### config.mk
export PLATFORM = asap7
export DESIGN_NAME = mem_port_arbiter
export DESIGN_NICKNAME = d
export VERILOG_FILES = /design/src/rtl/mem_port_arbiter.sv
export SDC_FILE = /design/constraint.sdc
export NUM_CORES = 1
export LEC_CHECK = 0
export ABC_AREA = 1
export ABC_CLOCK_PERIOD_IN_PS = 220
export BUFFER_PORTS_ARGS = -buffer_cell BUFx4_ASAP7_75t_R
export CAP_MARGIN = 25
export CORE_MARGIN = 1
export CORE_UTILIZATION = 53
export CORNER = BC
export CTS_BUF_LIST = BUFx8_ASAP7_75t_R
export DETAILED_ROUTE_END_ITERATION = 10
export PLACE_DENSITY = 0.89
export SYNTH_ARGS = -nofsm -noshare
export SYNTH_HDL_FRONTEND = slang
export SYNTH_SLANG_ARGS = --single-unit
### constraint.sdc
# times in ps, capacitances in fF
create_clock -name clk -period 220 [get_ports clk]
set_clock_uncertainty 20 [all_clocks]
set_input_delay 44 -clock clk [delete_from_list [all_inputs] [get_ports clk]]
set_output_delay 44 -clock clk [all_outputs]
set_load 0.5 [all_outputs]
### src/rtl/mem_port_arbiter.sv
// mem_port_arbiter: shares one single-ported memory between the fetch (IF) and load/store (DM) ports
// Optional watchdog: define MEMARB_TIMEOUT_EN to abort accesses left without mem_ack for TIMEOUT cycles.
// Ports: clk, n_rst (sync, active-low)
//   IF side : if_req, if_addr -> if_ack, if_rdata
//   DM side : dm_req, dm_we, dm_addr, dm_wdata -> dm_ack, dm_rdata
//   memory  : mem_req, mem_we, mem_addr, mem_wdata -> mem_ack, mem_rdata
//   status  : stall_if, stall_mem, err
module mem_port_arbiter #(
  parameter int AW = 32,
  parameter int DW = 32,
  parameter int STARVE_MAX = 4,
  parameter int TIMEOUT = 16
) (
  input  logic          clk,
  input  logic          n_rst,
  input  logic          if_req,
  input  logic [AW-1:0] if_addr,
  output logic          if_ack,
  output logic [DW-1:0] if_rdata,
  input  logic          dm_req,
  input  logic          dm_we,
  input  logic [AW-1:0] dm_addr,
  input  logic [DW-1:0] dm_wdata,
  output logic          dm_ack,
  output logic [DW-1:0] dm_rdata,
  output logic          mem_req,
  output logic          mem_we,
  output logic [AW-1:0] mem_addr,
  output logic [DW-1:0] mem_wdata,
  input  logic          mem_ack,
  input  logic [DW-1:0] mem_rdata,
  output logic          stall_if,
  output logic          stall_mem,
  output logic          err
);
  localparam int SW = $clog2(STARVE_MAX + 1);
  localparam logic [SW-1:0] SMAX = SW'(STARVE_MAX);
  if (STARVE_MAX < 1 || TIMEOUT < 1) begin : g_bad_cfg
    $error("STARVE_MAX and TIMEOUT must be >= 1");
  end
  typedef enum logic [1:0] {IDLE, GNT_IF, GNT_DM} state_t;
  state_t state, state_nx;
  logic [SW-1:0] starve_cnt, starve_nx;
  logic mem_req_nx, mem_we_nx, if_ack_nx, dm_ack_nx, dm_win, done;
  logic [AW-1:0] mem_addr_nx;
  logic [DW-1:0] mem_wdata_nx, if_rdata_nx, dm_rdata_nx, rdata_in;
`ifdef MEMARB_TIMEOUT_EN
  localparam int WW = $clog2(TIMEOUT + 1);
  localparam logic [WW-1:0] WLAST = WW'(TIMEOUT - 1);
  logic [WW-1:0] wd, wd_nx;
  logic err_nx;
  assign done = mem_ack | (wd == WLAST);
  assign rdata_in = mem_ack ? mem_rdata : DW'(32'hDEADBEEF);
`else
  assign done = mem_ack;
  assign rdata_in = mem_rdata;
  assign err = 1'b0;
`endif
  // DM has priority unless IF has already been passed over STARVE_MAX times in a row
  assign dm_win = dm_req & (~if_req | (starve_cnt < SMAX));
  assign stall_if = if_req & ~if_ack;
  assign stall_mem = dm_req & ~dm_ack;
  always_comb begin
    state_nx = state;
    starve_nx = starve_cnt;
    mem_req_nx = mem_req;
    mem_we_nx = mem_we;
    mem_addr_nx = mem_addr;
    mem_wdata_nx = mem_wdata;
    if_ack_nx = 1'b0;
    dm_ack_nx = 1'b0;
    if_rdata_nx = if_rdata;
    dm_rdata_nx = dm_rdata;
`ifdef MEMARB_TIMEOUT_EN
    wd_nx = wd;
    err_nx = err;
`endif
    if (state == IDLE) begin
      // the cycle carrying an ack pulse is a bubble: no arbitration
      if (~if_ack & ~dm_ack & (dm_win | if_req)) begin
        state_nx = dm_win ? GNT_DM : GNT_IF;
        mem_req_nx = 1'b1;
        mem_we_nx = dm_win & dm_we;
        mem_addr_nx = dm_win ? dm_addr : if_addr;
        mem_wdata_nx = dm_win ? dm_wdata : '0;
        starve_nx = ~dm_win ? '0 : (if_req ? starve_cnt + 1'b1 : starve_cnt);
`ifdef MEMARB_TIMEOUT_EN
        wd_nx = '0;
`endif
      end
    end else if (done) begin
      state_nx = IDLE;
      mem_req_nx = 1'b0;
      if_ack_nx = state == GNT_IF;
      dm_ack_nx = state != GNT_IF;
      if_rdata_nx = state == GNT_IF ? rdata_in : if_rdata;
      dm_rdata_nx = state != GNT_IF ? rdata_in : dm_rdata;
`ifdef MEMARB_TIMEOUT_EN
      err_nx = err | ~mem_ack;
`endif
    end else begin
`ifdef MEMARB_TIMEOUT_EN
      wd_nx = wd + 1'b1;
`endif
    end
  end
  always_ff @(posedge clk) begin
    if (!n_rst) begin
      state <= IDLE;
      starve_cnt <= '0;
      mem_req <= 1'b0;
      mem_we <= 1'b0;
      mem_addr <= '0;
      mem_wdata <= '0;
      if_ack <= 1'b0;
      dm_ack <= 1'b0;
      if_rdata <= '0;
      dm_rdata <= '0;
    end else begin
      state <= state_nx;
      starve_cnt <= starve_nx;
      mem_req <= mem_req_nx;
      mem_we <= mem_we_nx;
      mem_addr <= mem_addr_nx;
      mem_wdata <= mem_wdata_nx;
      if_ack <= if_ack_nx;
      dm_ack <= dm_ack_nx;
      if_rdata <= if_rdata_nx;
      dm_rdata <= dm_rdata_nx;
    end
  end
`ifdef MEMARB_TIMEOUT_EN
  always_ff @(posedge clk) begin
    if (!n_rst) begin
      wd <= '0;
      err <= 1'b0;
    end else begin
      wd <= wd_nx;
      err <= err_nx;
    end
  end
`endif
endmodule

=== Word-level counts from Yosys, hierarchy flattened ===
Cells that the tools add are included.

* Input bits: 134
* Flip-flop bits (word level): 137

* Add/subtract/negate cells: 1
* Bitwise operators: 14
* Multiplexer cells: 11
* Order comparisons: 1
* Reductions and logical operators: 8
* Eq/ne operators: 4

{| class="wikitable"
|+ Operators with widths
! operator !! count
|-
| $mux 32 || 2
|-
| $reduce_and 3->1 || 3
|-
| $mux 2 || 4
|-
| $and 1x1->1 || 6
|-
| $mux 3 || 2
|-
| $not 1->1 || 6
|-
| $ne 2x1->1 const B || 2
|-
| $reduce_and 2->1 || 2
|-
| $add 3x1->3 const B || 1
|-
| $lt 3x3->1 const B || 1
|-
| $mux 1 || 3
|-
| $reduce_or 3->1 || 1
|-
| $eq 2x1->1 const B || 1
|-
| $logic_not 2->1 || 1
|-
| $ne 2x2->1 const B || 1
|-
| $or 1x1->1 || 2
|-
| $reduce_bool 2->1 || 1
|}

=== Logic depth before layout (Yosys ltp) ===
Gate-level depths: netlist (run 1).

* Depth in word-level cells: 7
* Depth in mapped cells: 8
* Depth with buffers taken out: 5

=== Least setup slack after synthesis (run 1) ===
OpenSTA, ideal clock, no wires.

* Kind: flip-flop to flip-flop
* Start point: reg state[1]
* End point: reg mem_wdata[10]
* Path slack: 28.1 ps
* Setup time: 13.9 ps
* Stages on the path, launching flop included: 8
* Arrival time: 158.0 ps
* Cells stage by stage: DFFHQNx1 > NAND2x2 > NOR2x2 > NAND2x2 > BUFx6f > BUFx6f > NAND2x1 > AOI21x1

* Cells in the longest elaborated chain, start to end: 2

{| class="wikitable"
|+ Ends and longest elaborated chain
! item !! line !! text
|-
| start: declaration || 42 || <nowiki>state_t state, state_nx;</nowiki>
|-
| start signal: assignment || 120 || <nowiki>state <= state_nx;</nowiki>
|-
| $logic_not 2->1 || 78 || <nowiki>if (state == IDLE) begin</nowiki>
|-
| $reduce_and 2->1 (no source line) || -- ||
|-
| end signal: assignment || 125 || <nowiki>mem_wdata <= mem_wdata_nx;</nowiki>
|-
| end: declaration || 29 || <nowiki>output logic [DW-1:0] mem_wdata,</nowiki>
|}

No other way between the ends.
A chain may end at the register's enable or synchronous reset.

=== Worst setup path in the final report (run 1) ===
* Start point: reg dm_ack
* End point: out stall_mem

* Cells in the longest elaborated chain, start to end: 2

{| class="wikitable"
|+ Ends and longest elaborated chain
! item !! line !! text
|-
| start: declaration || 24 || <nowiki>output logic dm_ack,</nowiki>
|-
| start signal: assignment || 127 || <nowiki>dm_ack <= dm_ack_nx;</nowiki>
|-
| $not 1->1 || 62 || <nowiki>assign stall_mem = dm_req & ~dm_ack;</nowiki>
|-
| $and 1x1->1 || 62 ||
|-
| end: declaration || 33 || <nowiki>output logic stall_mem,</nowiki>
|}

No other way between the ends.

==> results of run 1 <==
registers in the layout, indices dropped and copies added (netlist names):
signal,count
mem_we,1
mem_req,1
if_rdata,32
mem_wdata,32
dm_ack,1
if_ack,1
dm_rdata,32
starve_cnt,3
mem_addr,32
state,2
routing by layer:
| layer | global-route usage (%) | up-vias |
|---|---|---|
| M6 | 0 | 0 |
| M4 | 6.61 | 125 |
| M2 | 22.7 | 3886 |
| M1 | - | 3234 |
| M7 | 0 | - |
| M3 | 20.8 | 492 |
| M5 | 3.70 | 0 |
area by class of cell:
class                      count  area (um2)
tap                          102        2.97
fill                         941        51.4
sequential                   137        39.9
multi-input combinational    457        47.8
timing repair buffer         330        33.4
inverter                     233        10.2
tie                            1      0.0437
clock inverter                15        2.30
clock buffer                  17        2.97
cell families (layout without fill, tap and decap cells):
family	count (synthesis)	after routing	share of synthesized area (%)
buffers and inverters	290	595	14.6
AOI/OAI and AO/OA	239	239	27.1
and+or+nand+nor	217	217	19.2
DFF	137	137	38.9
other	1	1	0.0426
xor gates and xnor gates	1	1	0.156
worst paths after layout:
check	from	to	depth (start not counted)
worst min-delay path	dm_wdata[31]	mem_wdata[31]	3
worst min register to register	if_rdata[2]	if_rdata[2]	1
worst max-delay path	dm_ack	stall_mem	2
worst max register to register	dm_ack	mem_addr[5]	6
Yosys cell counts:
cell | instances | area share, %
AO21x1 | 4 | 0.34
BUFx3 | 8 | 0.68
NOR3x1 | 1 | 0.16
NAND2x1 | 134 | 11
BUFx4 | 2 | 0.20
NOR2x1 | 70 | 6.0
BUFx4f | 1 | 0.11
NAND2x2 | 3 | 0.43
OR2x2 | 1 | 0.085
DFFHQNx1 | 137 | 39
NAND3x1 | 3 | 0.47
BUFx6f | 5 | 0.71
NOR3x2 | 1 | 0.28
INVx1 | 233 | 9.9
BUFx2 | 39 | 2.8
BUFx5 | 2 | 0.23
AOI21x1 | 134 | 15
OA21x2 | 3 | 0.30
NOR2x2 | 1 | 0.14
TIELOx1 | 1 | 0.043
OAI21x1 | 65 | 7.4
XNOR2x2 | 1 | 0.16
AND2x2 | 3 | 0.26
AOI211x1 | 1 | 0.17
OA211x2 | 32 | 3.6
power by group:
| group | internal, mW | leakage, nW | switching (mW) | total [mW] |
|---|---|---|---|---|
| logic | 0.354 | 58.3 | 0.368 | 0.722 |
| registers | 1.06 | 22.4 | 0.0409 | 1.10 |
| clock network | 0.407 | 3.96 | 0.449 | 0.856 |
| total | 1.82 | 84.7 | 0.858 | 2.68 |
worst register-to-register path, stage delays in order, from the launching register on:
cell and delay [ps]:
DFFHQNx1 50, NAND2x2 25, NOR2x2 14, NAND2x2 15, BUFx6f 25, NAND2x1 23, AOI21x1 10
==> impl_metrics.py, run 1 <==
metrics = {
    "place": {
        "gp_congestion": 0.550,
        "hpwl_um": 1700,
        "pre_cts_ws_ps": 19.5,
        "place_area_um2": 132,
        "port_buffers": 267,
        "place_inst": 1227,
    },
    "layout": {
        "stdcell_count": 1292,
        "antenna_cells": 0,
        "num-nets-final": 1311,
        "area_growth_pct": 36.0,
        "final_common_cell": "BUFx4",
        "most-common-layout-cells": "267 x BUFx4, 232 x INVx1, 137 x DFFHQNx1",
        "fin_util_pct": 73.1,
        "drive_gt1_share_pct": 34.5,
        "finalInstanceArea_um2": 140,
    },
    "floorplanning": {
        "die_h_um": 15.9,
        "core_area_um2": 191,
        "dieArea_um2": 253,
        "die_w_um": 15.9,
        "io_pins": 269,
        "initial_core_util_pct": 53.7,
        "rows": 51,
    },
    "sta": {
        "fin_crit_sh_pct": 93.0,
        "tns_ps": 0,
        "period_needed_ps": 205,
        "setup_violations": 0,
        "drv_slew": 0,
        "hold_violations": 0,
        "fin_hold_ws_ps": 1.30,
        "max_slew_margin_pct": 77.6,
        "fin_ws_ps": 15.5,
        "tightestPinTransition_ps": 71.7,
        "rsz0062_at_grt": "no",
        "clock.fmax_mhz": 4890,
    },
    "synthesis": {
        "syn_nets": 1019,
        "ys_seq_elements": 137,
        "avgSynthCellArea_um2": 0.116,
        "syn-cell-area_um2": 103,
        "ys_warn_count": 1,
        "netlist_instances": 885,
        "ys_seq_area_share_pct": 38.9,
        "ys_types": 25,
    },
    "power_and_ir_drop": {
        "ir_drop_v": 0.00678,
        "leakagePower_nw": 84.7,
        "p_total_mw": 2.68,
        "powerDensity_nw_per_um2": 19200,
    },
    "cts": {
        "path_clk_slew_ps": 14,
        "htreeDepth": 4,
        "ctsHoldBuffers": 32,
        "cts_sinks": 137,
        "cts_tree": "built",
        "cts_post_setup_buffers_inserted": 0,
        "insertion_delay_ps": 48,
        "cts-root-buf": "BUFx8",
        "clk_path_buf_depth": 2,
        "post_cts_resized": 0,
        "cts_made_buffers": 17,
    },
    "global_route": {
        "grt_max_degree": 65,
        "grt_pass1_vias": 7659,
        "grt.total_usage_pct": 10.9,
        "grt_remaining_overflow": 0,
        "grt_pass1_wl_um": 3570,
    },
    "min_path": {
        "hold_class": "input pin to register",
    },
    "worst_setup_path": {
        "crit_path_cell_trace": "AND2x2 -> BUFx4",
        "critPathMaxFanout": 3,
        "crit_path_top_delay_cell": "DFFHQNx1",
        "arrival_ps": 141,
        "required_ps": 156,
        "critPathMaxStageDelay_ps": 50,
        "cp_num_buf_inv": 1,
        "cpLargestDelayFamily": "flip-flops",
        "endpoint_kind": "output pin",
        "worst-setup-path-type": "register to output pin",
        "critPathLaunchType": "register",
        "reg2reg_slack_ps": 28,
    },
    "detailed_routing": {
        "m3_length_um": 984,
        "drtPass1Iterations": 3,
        "drc_errors": 0,
        "wl_m2_um": 746,
        "detailroute.wirelength.m4_um": 335,
        "drt_iter0_drc": 100,
        "wl_um": 2200,
        "wl_per_cell_um": 1.70,
        "top_layer": "M5",
        "via_per_inst": 5.99,
        "vias": 7737,
        "antenna_left": 0,
    },
    "flow_run": {
        "drv_cap": 0,
    },
    "status": {
        "status": "completed",
    },
}
Note: power is estimated with default switching activity, not from simulation.
==> run 2: changes to the inputs <==
ABC_CLOCK_PERIOD_IN_PS = 235   (was 220)
clock period = 235 ps   (was 220 ps; I/O delays follow)
==> run 2 against run 1 <==
Compared with the run above:
- non-clock buffer count decreased by 1
- via count increased by 0.12%
- cell count about the same
- setup slack improved by 2.2 ps
- utilization increased by 0.28 points
- largest cell class unchanged
- largest power group unchanged
==> impl_metrics.py, run 2 (synthesis gave the netlist of run 1 again) <==
metrics = {
    "global_route": {
        "grt_pass1_vias": 7653,
        "busiest_layer": "M2",
        "m2_usage_pct": 22.1,
        "grt_pass1_wl_um": 3580,
        "gr-usage-m3_pct": 21.4,
        "grtUsagem4_pct": 6.85,
        "grt_max_degree": 50,
        "grt_remaining_overflow": 0,
        "grt.total_usage_pct": 11.0,
    },
    "flow_run": {
        "drv_cap": 0,
    },
    "sta": {
        "rsz0062_at_grt": "no",
        "tightestPinTransition_ps": 72.0,
        "max_slew_margin_pct": 77.5,
        "tns_ps": 0,
        "hold_violations": 0,
        "drv_slew": 0,
        "clock.fmax_mhz": 4600,
        "fin_hold_ws_ps": 1.93,
        "period_needed_ps": 217,
        "setup_violations": 0,
        "fin_crit_sh_pct": 92.5,
    },
    "worst_setup_path": {
        "endpoint_kind": "register",
        "critPathMaxFanout": 11,
        "arrival_ps": 232,
        "r2r_start": "state[1]",
        "worst-setup-path-type": "register to register",
        "reg2reg_slack_ps": 18,
        "required_ps": 250,
        "critPathMaxStageDelay_ps": 47,
        "reg2reg_depth": 6,
        "worstSetupEndpoint": "mem_addr[14]",
        "crit_path_cell_trace": "NAND2x2 -> NOR2x2 -> NAND2x2 -> BUFx3 -> NAND2x1 -> AOI21x1",
        "crit_top_cell": "NAND2x2",
        "crit_path_top_delay_cell": "DFFHQNx1",
        "startpoint": "state[1]",
        "worstReg2RegEnd": "mem_addr[14]",
        "critPathLaunchType": "register",
    },
    "power_and_ir_drop": {
        "p_total_mw": 2.50,
        "pwr-share-comb_pct": 26.9,
        "ir_drop_v": 0.00753,
        "switching_share_pct": 32.0,
        "power.internal_mw": 1.70,
        "leakagePower_nw": 84.4,
        "pwr-share-clk_pct": 31.9,
        "powerDensity_nw_per_um2": 17800,
        "p_switching_mw": 0.802,
        "seqPwrFrac_pct": 41.2,
    },
    "place": {
        "port_buffers": 267,
        "gp_congestion": 0.557,
        "hpwl_um": 1720,
        "place_inst": 1227,
    },
    "cts": {
        "cts_tree": "built",
        "path_clk_slew_ps": 17,
        "cts_made_buffers": 17,
        "insertion_delay_ps": 48,
        "post_cts_resized": 0,
        "ctsHoldBuffers": 32,
        "cts-root-buf": "BUFx8",
        "htreeDepth": 4,
        "clk_path_buf_depth": 2,
        "cts_sinks": 137,
        "cts_post_setup_buffers_inserted": 0,
    },
    "detailed_routing": {
        "antenna_left": 0,
        "wl_per_cell_um": 1.72,
        "vias": 7746,
        "drtPass1Iterations": 2,
        "wl_um": 2220,
        "drc_errors": 0,
        "via_per_inst": 6.00,
        "drt_iter0_drc": 129,
    },
    "layout": {
        "stdcell_count": 1291,
        "antenna_cells": 0,
        "most-common-layout-cells": "267 x BUFx4, 232 x INVx1, 137 x DFFHQNx1",
        "drive_gt1_share_pct": 34.4,
        "area_growth_pct": 36.6,
        "num-nets-final": 1310,
        "final_common_cell": "BUFx4",
    },
    "floorplanning": {
        "dieArea_um2": 253,
        "io_pins": 269,
        "die_w_um": 15.9,
        "rows": 51,
        "core_area_um2": 191,
        "die_h_um": 15.9,
        "initial_core_util_pct": 53.7,
    },
    "min_path": {
        "hold_class": "input pin to register",
        "min_from": "dm_wdata[31]",
    },
    "status": {
        "status": "completed",
    },
}
## run 2: worst min path at each step
stage | end | slack, ps | cells after the start
floorplan | if_rdata[29] | 15 | 1
global placement | if_rdata[29] | 16 | 1
detailed placement | if_rdata[0] | 16 | 1
CTS | mem_we | 3 | 3
global route | mem_wdata[31] | 1 | 3
finish | mem_wdata[31] | 2 | 3
## run 2: metrics by stage
stage | util [%] | instance area, um2 | worst slack [ps]
2_1_floorplan | - | 103 | 41.7
3_3_place_gp | 68.9 | 132 | 21.7
3_5_place_dp | 68.9 | 132 | 20.8
4_1_cts | 73.4 | 140 | 19.1
5_1_grt | 73.4 | 140 | 10.9
6_report | 73.4 | 140 | 17.6
## run 2: power by group through the flow
stage	registers, mW	logic (mW)	clock network [mW]
2_1_floorplan	1.06	0.421	0
3_3_place_gp	1.06	0.659	0
3_5_place_dp	1.06	0.664	0
4_1_cts	1.03	0.679	0.805
5_1_grt	1.03	0.706	0.834
6_report	1.03	0.674	0.797
## run 2: layer usage
metal / vias to the layer above / wire (um)
M6: 2 / 0
M4: 130 / 334
M3: 461 / 1020
M1: 3232 / -
M7: - / 0
M5: 2 / 122
M2: 3919 / 744
## run 2: worst max-delay path, delay by kind of cell (launching register included)
| kind | cells | cell delay [ps] |
|---|---|---|
| flops | 1 | 47 |
| buf+inv | 1 | 31 |
| simple gates | 4 | 92 |
| compound gates | 1 | 9 |
## run 2: final cells by class
cell class,count,area [um2]
Timing Repair Buffer,329,33.0
Tap cell,102,2.97
Clock inverter,15,3.27
Clock buffer,17,2.97
Inverter,233,10.2
Multi-Input combinational cell,457,47.8
Fill cell,955,50.9
Sequential cell,137,39.9
Tie cell,1,0.0437
==> run 3: changes to the inputs <==
ABC_AREA = default   (was 1)
ABC_CLOCK_PERIOD_IN_PS = 282   (was 235)
CORE_UTILIZATION = 55   (was 53)
PLACE_DENSITY = 0.94   (was 0.89)
clock period = 282 ps   (was 235 ps; I/O delays follow)
==> run 3 against run 2 <==
Compared with the run above:
- critical path depth is 1 lower
- first-iteration DRC count rose to 2.6 times the previous value
- global-route usage rose by 0.92 points
- clock power down 22%
- power down 19%
- register-to-register slack gained 53 ps
- hold slack better by 13 ps
- largest cell class is now flip-flops and latches
==> impl_metrics.py, run 3 <==
metrics = {
    "power_and_ir_drop": {
        "powerDensity_nw_per_um2": 17200,
        "p_total_mw": 2.02,
        "power.internal_mw": 1.49,
        "leakagePower_nw": 76.7,
        "pwr-share-comb_pct": 25.3,
        "pwr-share-clk_pct": 30.5,
        "ir_drop_v": 0.00535,
        "p_switching_mw": 0.535,
        "seqPwrFrac_pct": 44.1,
        "switching_share_pct": 26.4,
    },
    "sta": {
        "max_slew_margin_pct": 65.2,
        "tns_ps": 0,
        "setup_violations": 0,
        "fin_crit_sh_pct": 75.1,
        "rsz0062_at_grt": "no",
        "tightestPinTransition_ps": 111,
        "hold_violations": 0,
        "drv_slew": 0,
        "clock.fmax_mhz": 4720,
        "period_needed_ps": 212,
    },
    "synthesis": {
        "yosys.area.top_type_share_pct": 46.2,
        "avgSynthCellArea_um2": 0.125,
        "ys_types": 21,
        "yosys-top-cells-area": "DFFHQNx1 46%, OA211x2 18%, INVx1 6.9%, NAND2x1 6.7%, AO21x1 6.6%",
        "ys_seq_area_share_pct": 46.2,
        "async_flop_share_pct": 0,
        "synth_commonest_cells": "137 x DFFHQNx1, 137 x INVx1, 131 x OA211x2",
        "synthFlopType": "DFFHQNx1",
        "netlist_instances": 689,
        "ys_warn_count": 1,
        "ys_seq_elements": 137,
        "syn_nets": 823,
        "syn-cell-area_um2": 86.4,
        "synth_area_leader_cell": "DFFHQNx1",
    },
    "detailed_routing": {
        "detailroute.wirelength.m4_um": 341,
        "drtPass1Iterations": 4,
        "vias": 7139,
        "drc_errors": 0,
        "wl_per_cell_um": 2.03,
        "via_per_inst": 6.92,
        "antenna_left": 0,
        "wl_um": 2090,
        "drt_iter0_drc": 335,
        "m3_length_um": 934,
        "wl_m2_um": 671,
    },
    "place": {
        "gp_congestion": 0.593,
        "place_inst": 1000,
        "hpwl_um": 1520,
        "port_buffers": 267,
        "place_area_um2": 113,
    },
    "worst_setup_path": {
        "critPathMaxFanout": 61,
        "endpoint_kind": "register",
        "arrival_ps": 230,
        "worst-setup-path-type": "register to register",
        "required_ps": 301,
        "critPathLaunchType": "register",
    },
    "layout": {
        "finalInstanceArea_um2": 118,
        "num-nets-final": 1061,
        "area_growth_pct": 36.1,
        "fillers": 737,
        "drive_gt1_share_pct": 51.5,
        "final_common_cell": "BUFx4",
        "antenna_cells": 0,
        "multiInputGateArea_um2": 35.7,
        "most-common-layout-cells": "267 x BUFx4, 138 x INVx1, 137 x DFFHQNx1",
        "regArea_um2": 39.9,
        "stdcell_count": 1031,
    },
    "cts": {
        "cts_post_setup_buffers_inserted": 0,
        "clk_path_buf_depth": 2,
        "htreeDepth": 4,
        "cts-root-buf": "BUFx8",
        "insertion_delay_ps": 47,
        "post_cts_resized": 0,
        "cts_tree": "built",
        "path_clk_slew_ps": 12,
        "ctsHoldBuffers": 0,
        "cts_made_buffers": 17,
        "cts_sinks": 137,
    },
    "floorplanning": {
        "io_pins": 269,
        "rows": 46,
        "die_w_um": 14.5,
        "dieArea_um2": 211,
        "core_area_um2": 155,
        "die_h_um": 14.5,
        "initial_core_util_pct": 55.8,
    },
    "global_route": {
        "grt_pass1_wl_um": 3220,
        "grt_max_degree": 74,
        "grt_remaining_overflow": 0,
        "grt_pass1_vias": 6771,
        "grt.total_usage_pct": 11.9,
    },
    "flow_run": {
        "drv_cap": 0,
    },
    "status": {
        "status": "completed",
    },
    "min_path": {
        "hold_class": "input pin to register",
    },
}
run 3: final timing paths:
kind                      start             to  slack, ps  cells past startpoint
setup reg to reg       state[1]   mem_addr[24]         70                      5
hold / removal     mem_rdata[3]    dm_rdata[3]         15                      2
hold reg to reg   mem_wdata[11]  mem_wdata[11]         26                      2
setup / recovery       state[1]   mem_addr[24]         70                      5
run 3: per-stage QoR:
stage	utilization, %	hold WS (ps)	worst slack [ps]
2_1_floorplan	-	24.1	83.5
3_3_place_gp	73.2	25.4	45.8
5_1_grt	75.9	12.9	65.5
4_1_cts	75.9	14.1	75.0
6_report	75.9	15.1	70.1
3_5_place_dp	73.2	25.8	44.4
run 3: per-layer routing:
metal  track usage, %  share of wire [%]
M5               5.40                6.7
M4               7.47                 16
M3               22.1                 45
M7                  0                  0
M2               23.8                 32
M6                  0                  0
run 3: power groups by stage:
stage	clock, mW	combinational [mW]	sequential, mW
global route	0.645	0.534	0.896
global placement	0	0.507	0.914
floorplan	0	0.301	0.910
CTS	0.622	0.514	0.893
detailed placement	0	0.512	0.915
finish	0.618	0.513	0.893
run 3: layout make-up:
| type | instances | share of cell area (%) |
|---|---|---|
| Clock buffer | 19 | 2.83 |
| Clock inverter | 12 | 0.793 |
| Inverter | 138 | 5.14 |
| Multi-Input combinational cell | 350 | 30.3 |
| Sequential cell | 137 | 34.0 |
| Tap cell | 92 | 2.28 |
| Tie cell | 1 | 0.0372 |
| Timing Repair Buffer | 282 | 24.6 |
run 3: cells by family after synthesis:
group / synth area share, %
flops: 46.2
simple gates: 11.5
compound gates: 29.8
buf+inv: 12.5
other cells: 0.0506
run 3: critical path: stages, from the launching register on:
cell      delay (ps)
DFFHQNx1          49
AND4x1            38
OAI21x1           18
BUFx6f            28
NAND2x1           16
OA211x2           21
